`src/rtl/md_unit.sv`:
```
// rtl/md_unit.sv - iterative multiply/divide unit owning HI/LO for the EX stage
module md_unit #(
    parameter int MUL_CYCLES = 5
) (
    input  logic        clk,
    input  logic        reset,
    input  logic        ex_valid,
    input  logic [2:0]  md_func,
    input  logic        md_sign,
    input  logic        md_hiwb,
    input  logic        md_lowb,
    input  logic [31:0] op_a,
    input  logic [31:0] op_b,
    output logic        busy,
    output logic [31:0] md_rdata,
    output logic [31:0] hi,
    output logic [31:0] lo
);

    typedef enum logic [1:0] {S_IDLE, S_MUL, S_DIV} state_t;

    state_t      state_q, state_d;
    logic [5:0]  cnt_q, cnt_d;
    logic [63:0] prod_q, prod_d;
    logic [31:0] quo_q, quo_d;
    logic [31:0] rem_q, rem_d;
    logic [31:0] dvs_q, dvs_d;
    logic [31:0] dnd_q, dnd_d;
    logic        qneg_q, qneg_d;
    logic        rneg_q, rneg_d;
    logic        dz_q, dz_d;
    logic [31:0] hi_q, hi_d;
    logic [31:0] lo_q, lo_d;

    logic        start;
    logic        a_neg, b_neg;
    logic [31:0] a_mag, b_mag;
    logic signed [65:0] mul_a, mul_b, prod_full;
    logic [32:0] shifted, trial;

    always_comb begin
        start     = ex_valid && (md_func == 3'd3 || md_func == 3'd4) && (state_q == S_IDLE);
        a_neg     = md_sign & op_a[31];
        b_neg     = md_sign & op_b[31];
        a_mag     = a_neg ? (~op_a + 32'd1) : op_a;
        b_mag     = b_neg ? (~op_b + 32'd1) : op_b;
        // 33x33 semantics: extend with the sign bit only in signed mode
        mul_a     = {{33{a_neg}}, a_neg, op_a};
        mul_b     = {{33{b_neg}}, b_neg, op_b};
        prod_full = mul_a * mul_b;
        // quo_q starts as the dividend magnitude and fills with quotient bits from the right
        shifted   = {rem_q, quo_q[31]};
        trial     = shifted - {1'b0, dvs_q};
    end

    always_comb begin
        state_d = state_q;
        cnt_d   = cnt_q;
        prod_d  = prod_q;
        quo_d   = quo_q;
        rem_d   = rem_q;
        dvs_d   = dvs_q;
        dnd_d   = dnd_q;
        qneg_d  = qneg_q;
        rneg_d  = rneg_q;
        dz_d    = dz_q;
        hi_d    = hi_q;
        lo_d    = lo_q;
        case (state_q)
            S_IDLE: begin
                if (ex_valid) begin
                    case (md_func)
                        3'd1: hi_d = op_a;
                        3'd2: lo_d = op_a;
                        3'd3: begin
                            state_d = S_MUL;
                            cnt_d   = 6'(MUL_CYCLES - 1);
                            prod_d  = prod_full[63:0];
                        end
                        3'd4: begin
                            state_d = S_DIV;
                            cnt_d   = 6'd32;
                            quo_d   = a_mag;
                            rem_d   = 32'd0;
                            dvs_d   = b_mag;
                            dnd_d   = op_a;
                            qneg_d  = a_neg ^ b_neg;
                            rneg_d  = a_neg;
                            dz_d    = (op_b == 32'd0);
                        end
                        default: ;
                    endcase
                end
            end
            S_MUL: begin
                if (cnt_q == 6'd0) begin
                    hi_d    = prod_q[63:32];
                    lo_d    = prod_q[31:0];
                    state_d = S_IDLE;
                end else begin
                    cnt_d = cnt_q - 6'd1;
                end
            end
            S_DIV: begin
                if (cnt_q != 6'd0) begin
                    if (!trial[32]) begin
                        rem_d = trial[31:0];
                        quo_d = {quo_q[30:0], 1'b1};
                    end else begin
                        rem_d = shifted[31:0];
                        quo_d = {quo_q[30:0], 1'b0};
                    end
                    cnt_d = cnt_q - 6'd1;
                end else begin
                    if (dz_q) begin
                        lo_d = 32'hFFFF_FFFF;
                        hi_d = dnd_q;
                    end else begin
                        lo_d = qneg_q ? (~quo_q + 32'd1) : quo_q;
                        hi_d = rneg_q ? (~rem_q + 32'd1) : rem_q;
                    end
                    state_d = S_IDLE;
                end
            end
            default: state_d = S_IDLE;
        endcase
    end

    always_ff @(posedge clk) begin
        if (reset) begin
            state_q <= S_IDLE;
            cnt_q   <= 6'd0;
            prod_q  <= 64'd0;
            quo_q   <= 32'd0;
            rem_q   <= 32'd0;
            dvs_q   <= 32'd0;
            dnd_q   <= 32'd0;
            qneg_q  <= 1'b0;
            rneg_q  <= 1'b0;
            dz_q    <= 1'b0;
            hi_q    <= 32'd0;
            lo_q    <= 32'd0;
        end else begin
            state_q <= state_d;
            cnt_q   <= cnt_d;
            prod_q  <= prod_d;
            quo_q   <= quo_d;
            rem_q   <= rem_d;
            dvs_q   <= dvs_d;
            dnd_q   <= dnd_d;
            qneg_q  <= qneg_d;
            rneg_q  <= rneg_d;
            dz_q    <= dz_d;
            hi_q    <= hi_d;
            lo_q    <= lo_d;
        end
    end

    assign busy     = start || (state_q != S_IDLE);
    assign hi       = hi_q;
    assign lo       = lo_q;
    assign md_rdata = md_hiwb ? hi_q : (md_lowb ? lo_q : 32'd0);

endmodule

```
`config.mk`:
```
export PLATFORM = asap7
export DESIGN_NAME = md_unit
export DESIGN_NICKNAME = d
export VERILOG_FILES = /design/src/rtl/md_unit.sv
export SDC_FILE = /design/constraint.sdc
export NUM_CORES = 2
export LEC_CHECK = 0
export ABC_AREA = 0
export BUFFER_PORTS_ARGS = -buffer_cell BUFx2_ASAP7_75t_R
export CAP_MARGIN = 10
export CELL_PAD_IN_SITES_DETAIL_PLACEMENT = 1
export CELL_PAD_IN_SITES_GLOBAL_PLACEMENT = 1
export CORE_ASPECT_RATIO = 0.8
export CORE_MARGIN = 1.5
export CORE_UTILIZATION = 45
export CORNER = TC
export DETAILED_ROUTE_END_ITERATION = 10
export PLACE_DENSITY = 0.76
export SETUP_SLACK_MARGIN = 10.0
export SYNTH_ARGS = -nofsm -noshare
export SYNTH_HDL_FRONTEND = slang
export SYNTH_SLANG_ARGS = --single-unit
```
`constraint.sdc`:
```
# times in ps, capacitances in fF
create_clock -name clk -period 1610 [get_ports clk]
set_input_delay 322 -clock clk [delete_from_list [all_inputs] [get_ports clk]]
set_output_delay 322 -clock clk [all_outputs]
set_load 5 [all_outputs]
```
After elaboration in Yosys (flattened, before gate mapping)
Index checks and enable logic that the tools add are counted.
- flip-flop bits (word level): 267
- word-level logic and storage cells: 97
- input bits: 73
- output and inout port bits: 97
- bitwise gates (word level): 7
- equality and inequality tests: 15
- muxes and demuxes: 38
- add/subtract/negate cells: 6
- reduce and logical (&&, ||, !) cells: 18
- multipliers: 1
- operator list (kind ; number):
    two-way mux 32 bit ; 23
    case mux 32 bit (3 select lines) ; 2
    adder 32 x 1 -> 32 bit (second input constant) ; 4
    inverter 32 bit ; 4
    case mux 32 bit (2 select lines) ; 2
    multiplier 33 x 33 -> 64 bit ; 1
    subtractor 33 x 32 -> 33 bit ; 1
    logical NOT 32 bit ; 1
    two-way mux 6 bit ; 3
    case mux 6 bit (3 select lines) ; 1
    AND reduction 5 bit ; 3
    != test 2 bit (second input constant) ; 6
    case mux 6 bit (2 select lines) ; 1
    AND reduction 4 bit ; 2
    equality test 3 x 2 -> 1 bit (second input constant) ; 2
    logical NOT 6 bit ; 1
    two-way mux 2 bit ; 3
    case mux 2 bit (3 select lines) ; 1
    AND reduction 3 bit ; 2
    nonzero test 6 bit ; 1
    subtractor 6 x 1 -> 6 bit (second input constant) ; 1
    != test 2 x 1 -> 1 bit (second input constant) ; 2
    case mux 2 bit (2 select lines) ; 1
    nonzero test 2 bit ; 2
    other kinds (12) ; 15

Depth between registers and ports, before layout
- depth in word-level cells: 6
- gate-level depth with buffers: 34
- mapped depth without buffers: 31

Least setup slack after synthesis
No wires, ideal clock.
- path type: input port to flip-flop
- from: input op_a[31]
- to: register prod_q[62]
- path buffers: 4
- arrival time: 1406.6 ps
- slack: 185.9 ps
- data required time: 1592.5 ps
- library setup time: 17.5 ps
- stages: 34
- cells stage by stage: BUFx2 AND2x2 BUFx2 BUFx2 BUFx2 NAND2x1 FAx1 INVx1 AND3x1 NOR2x1 XNOR2x2 INVx1 FAx1 INVx1 FAx1 INVx1 FAx1 INVx1 FAx1 INVx1 FAx1 XOR2x2 NAND2x1 OAI21x1 INVx1 MAJx2 MAJx2 MAJx2 MAJx2 INVx1 AO21x1 OA21x2 AND4x1 OR3x1
- word-level cells in the longest chain between the ends: 2
- RTL lines (what ; RTL line ; text):
    start: declaration ; 12 ; input logic [31:0] op_a,
    bitwise AND 1 bit ; 43 ; a_neg = md_sign & op_a[31];
    multiplier 33 x 33 -> 64 bit (*) ; 50 ; prod_full = mul_a * mul_b;
    end signal: assignment ; 146 ; prod_q <= prod_d;
    end: declaration ; 24 ; logic [63:0] prod_q, prod_d;
Every way passes the cells marked *; elsewhere a longest branch is shown, timed or not.
A chain may end at the register's enable or synchronous reset.

Worst setup path in the final report
- from: input op_b[15]
- to: register prod_q[62]
- word-level cells in the longest chain between the ends: 1
- RTL lines (what ; RTL line ; text):
    start: declaration ; 13 ; input logic [31:0] op_b,
    multiplier 33 x 33 -> 64 bit ; 50 ;
No other way between the ends.

==> out/qor.log <==
INFO  floorplanning  die_area=2065um2
INFO  timing         final_min_period_over_clock_period=90.20%
INFO  cells_and_area antenna_cells_inserted=0
INFO  clocking       cts_tree=done
INFO  floorplanning  dieHeight=40.94um
INFO  cells_and_area finalNetCount=8469
INFO  placement      count_of_port_buffers_added_during_placement=169
INFO  flow_run       max_cap_viol_count=0
INFO  clocking       clock-sinks=267
INFO  global_routing grt_max_degree=126
INFO  synth          post_synth_fa_ha_maj_area_fraction=28.15%
INFO  global_routing grtUsageTotal=13.57%
INFO  timing         worst-slew-pin-transition=279.7ps
INFO  detailed_routing drt-vias-per-instance=7.816
INFO  synth          syn_nets=8642
INFO  run_status     run_status=finished clean
INFO  detailed_routing drt_iter0_drc=1467
INFO  timing         final_count_of_pins_violating_max_slew=0
INFO  setup_path     critPathMostFrequentCell=INVx1_ASAP7_75t_R
INFO  timing         timing.slew.headroom=12.60%
INFO  floorplanning  placementRows=140
INFO  timing         timing.hold.ws=61.69ps
INFO  floorplanning  top_level_ports=170
INFO  cells_and_area final_area=818.0um2
INFO  clocking       clock_buffers_created_by_tritoncts=18
INFO  detailed_routing wl_per_cell=3.036um
INFO  floorplanning  fp.coreArea=1792um2
INFO  cells_and_area area_growth=1.006%
INFO  placement      placed_cell_area=808.0um2
INFO  timing         timing.clock.skew=7.831ps
INFO  setup_path     crit_required=1673ps
INFO  clocking       cts_root_buffer=BUFx16f_ASAP7_75t_R
INFO  timing         post-route-min-period=1452ps
INFO  setup_path     crit_slowest_cell=FAx1_ASAP7_75t_R
INFO  cells_and_area final_layout_size_suffix_gt1_share=34.94%
INFO  synth          ys_seq_area_share=9.614%
INFO  floorplanning  initial_core_util=45.19%
INFO  setup_path     timing.critical_path.fanout_max=36
INFO  clocking       clockBufferDepth=3
INFO  global_routing grt_pass1_wl=34840um
INFO  synth          synth-simple-area-share=22.53%
INFO  synth          ys_seq_elements=267
INFO  clocking       h_tree_depth=1
INFO  timing         achievable_freq=0.6886GHz
INFO  timing         unrepaired_setup_endpoints_after_global_routing=no
INFO  cells_and_area seq_area=77.89um2
INFO  global_routing gr-total-overflow=0
INFO  synth          syn_area_cell=0.1074um2
INFO  detailed_routing drt-pass1-iter-count=5
INFO  timing         finalSetupViolCount=0
INFO  detailed_routing drcViolationCount=0
INFO  detailed_routing num_vias=60439
INFO  timing         finalWorstSetupSlack=157.8ps
INFO  clocking       clk_pin_slew=16ps
INFO  synth          synth.cell_area=809.8um2
INFO  synth          synth_warnings=1
INFO  synth          fraction_of_the_mapped_netlist_area_in_compound_gates=12.93%
INFO  detailed_routing routed_wl=23480um
INFO  setup_path     timing.critical_path.from_type=input port
INFO  clocking       post_cts_resize_count=0
INFO  placement      hpwlAfterDp=18850um
INFO  global_routing vias_in_the_first_global_route=57974
INFO  hold_path      hold_path_class=reg -> reg
INFO  floorplanning  die_x=50.43um
INFO  synth          synth_xor_xnor_area_share=11.53%
INFO  synth          yosysUniqueCellTypes=38
INFO  cells_and_area most-common-layout-cells=INVx1_ASAP7_75t_R, AND2x2_ASAP7_75t_R, FAx1_ASAP7_75t_R
INFO  cells_and_area fillerInstances=12460
INFO  clocking       cts_setup_buffers=0
INFO  setup_path     crit_type=in -> reg
INFO  detailed_routing postRouteAntennaNets=0
INFO  synth          dominant_combinational_cell_family_by_area_after_synthesis=adder cells
INFO  setup_path     critical-path-max-stage-delay=92ps
INFO  timing         hold_violations=0
INFO  cells_and_area layout.cells.most_common=INVx1_ASAP7_75t_R
INFO  setup_path     worstSetupEndpointType=register
INFO  setup_path     timing.critical_path.arrival=1515ps
INFO  timing         tns=0ps
INFO  clocking       cts-hold-fix-buffers=0
INFO  placement      gp_routability_congestion=0.6259
INFO  clocking       worstSkewPairLatency=78ps
INFO  placement      pre_cts_ws=95.43ps
INFO  synth          netlist_instances=7543
INFO  cells_and_area multi_input_comb_area=608.5um2
-- cell usage after synthesis --
cell                  instances  area share, %
AND5x1_ASAP7_75t_R           12           0.17
AO22x1_ASAP7_75t_R           25           0.41
OAI21x1_ASAP7_75t_R          75            1.1
OA211x2_ASAP7_75t_R         221            3.2
AO221x1_ASAP7_75t_R          62            1.1
OR3x1_ASAP7_75t_R           137            1.5
NAND3x1_ASAP7_75t_R           8           0.16
NOR3x1_ASAP7_75t_R            7           0.14
AO211x2_ASAP7_75t_R           3          0.086
BUFx2_ASAP7_75t_R           461            4.1
FAx1_ASAP7_75t_R           1026             26
OA22x2_ASAP7_75t_R            2          0.036
AOI21x1_ASAP7_75t_R          45           0.65
OR2x2_ASAP7_75t_R            88           0.95
AO31x2_ASAP7_75t_R            1          0.029
OR4x1_ASAP7_75t_R            14           0.18
AOI221x1_ASAP7_75t_R          2          0.050
XNOR2x1_ASAP7_75t_R           1          0.022
AO32x1_ASAP7_75t_R           37           0.53
MAJx2_ASAP7_75t_R           141            2.3
NOR2x1_ASAP7_75t_R          203            2.2
AO222x2_ASAP7_75t_R           1          0.022
AOI211x1_ASAP7_75t_R          7           0.15
AND2x2_ASAP7_75t_R         1069             12
NAND2x1_ASAP7_75t_R         351            3.8
AOI22x1_ASAP7_75t_R           4          0.072
AO21x1_ASAP7_75t_R          289            3.1
OAI22x1_ASAP7_75t_R           8           0.14
AND3x1_ASAP7_75t_R          146            1.6
OA31x2_ASAP7_75t_R            9           0.24
AND4x1_ASAP7_75t_R           23           0.29
XNOR2x2_ASAP7_75t_R         411            8.1
OA222x2_ASAP7_75t_R           1          0.022
OA21x2_ASAP7_75t_R          158            2.0
OR5x1_ASAP7_75t_R             4          0.058
INVx1_ASAP7_75t_R          2054             11
DFFHQNx1_ASAP7_75t_R        267            9.6
XOR2x2_ASAP7_75t_R          170            3.4
-- worst max-delay path: cells and delay by family --
| kind | cells | cell delay [ps] |
|---|---|---|
| buffers and inverters | 10 | 313 |
| adder cells (fa/ha/maj) | 10 | 468 |
| AND/OR/NAND/NOR | 6 | 172 |
| XOR/XNOR | 2 | 103 |
| AO/OA/AOI/OAI | 3 | 66 |
-- cells by family after synthesis --
logic type / count (synthesis)
flip-flops: 267
adder cells (fa/ha/maj): 1167
buffers and inverters: 2515
XOR/XNOR: 582
AND/OR/NAND/NOR: 2062
AO/OA/AOI/OAI: 950
-- layer usage --
layer  track usage (%)  routed length (um)  up-vias  share of wire, %
M1                   -                   -    19737                 -
M2               32.30                8183    36048                35
M3               28.17               11520     4369                49
M4               3.486                3189      279                14
M5               1.904                 572        4               2.4
M6                   0                   2        2            0.0085
M7             0.05381                  11        -             0.047
-- sequential cells by signal, indices dropped and copies added (netlist names) --
name / count
rem_q: 32
hi: 32
quo_q: 32
dz_q: 1
rneg_q: 1
prod_q: 64
lo: 32
cnt_q: 6
dnd_q: 32
qneg_q: 1
state_q: 2
dvs_q: 32
-- final timing paths --
| path | startpoint | slack [ps] | to | depth (start not counted) |
|---|---|---|---|---|
| max | op_b[15] | 158 | prod_q[62] | 31 |
| min reg2reg | lo[0] | 62 | lo[0] | 1 |
| min | lo[0] | 62 | lo[0] | 1 |
| max reg2reg | rem_q[0] | 842 | rem_q[24] | 17 |
-- metrics by stage --
| step | utilization, % | std cells |
|---|---|---|
| finish | 45.64 | 7733 |
| global route | 45.64 | 7733 |
| CTS | 45.64 | 7733 |
| detailed placement | 45.09 | 7701 |
| global placement | 45.09 | 7701 |
| floorplan | - | 7543 |
-- area by class of cell --
type	count	share of cell area, %
repair buffers	268	2.629
clock inverters	3	0.06060
multi-input cells	4761	74.39
flip-flops and latches	267	9.522
well taps	351	1.251
clock buffers	29	1.153
inverters	2054	10.99
Power is left out: the tool's default activity adds up to more than one toggle a clock period on the data nets, which glitch-free logic cannot reach.
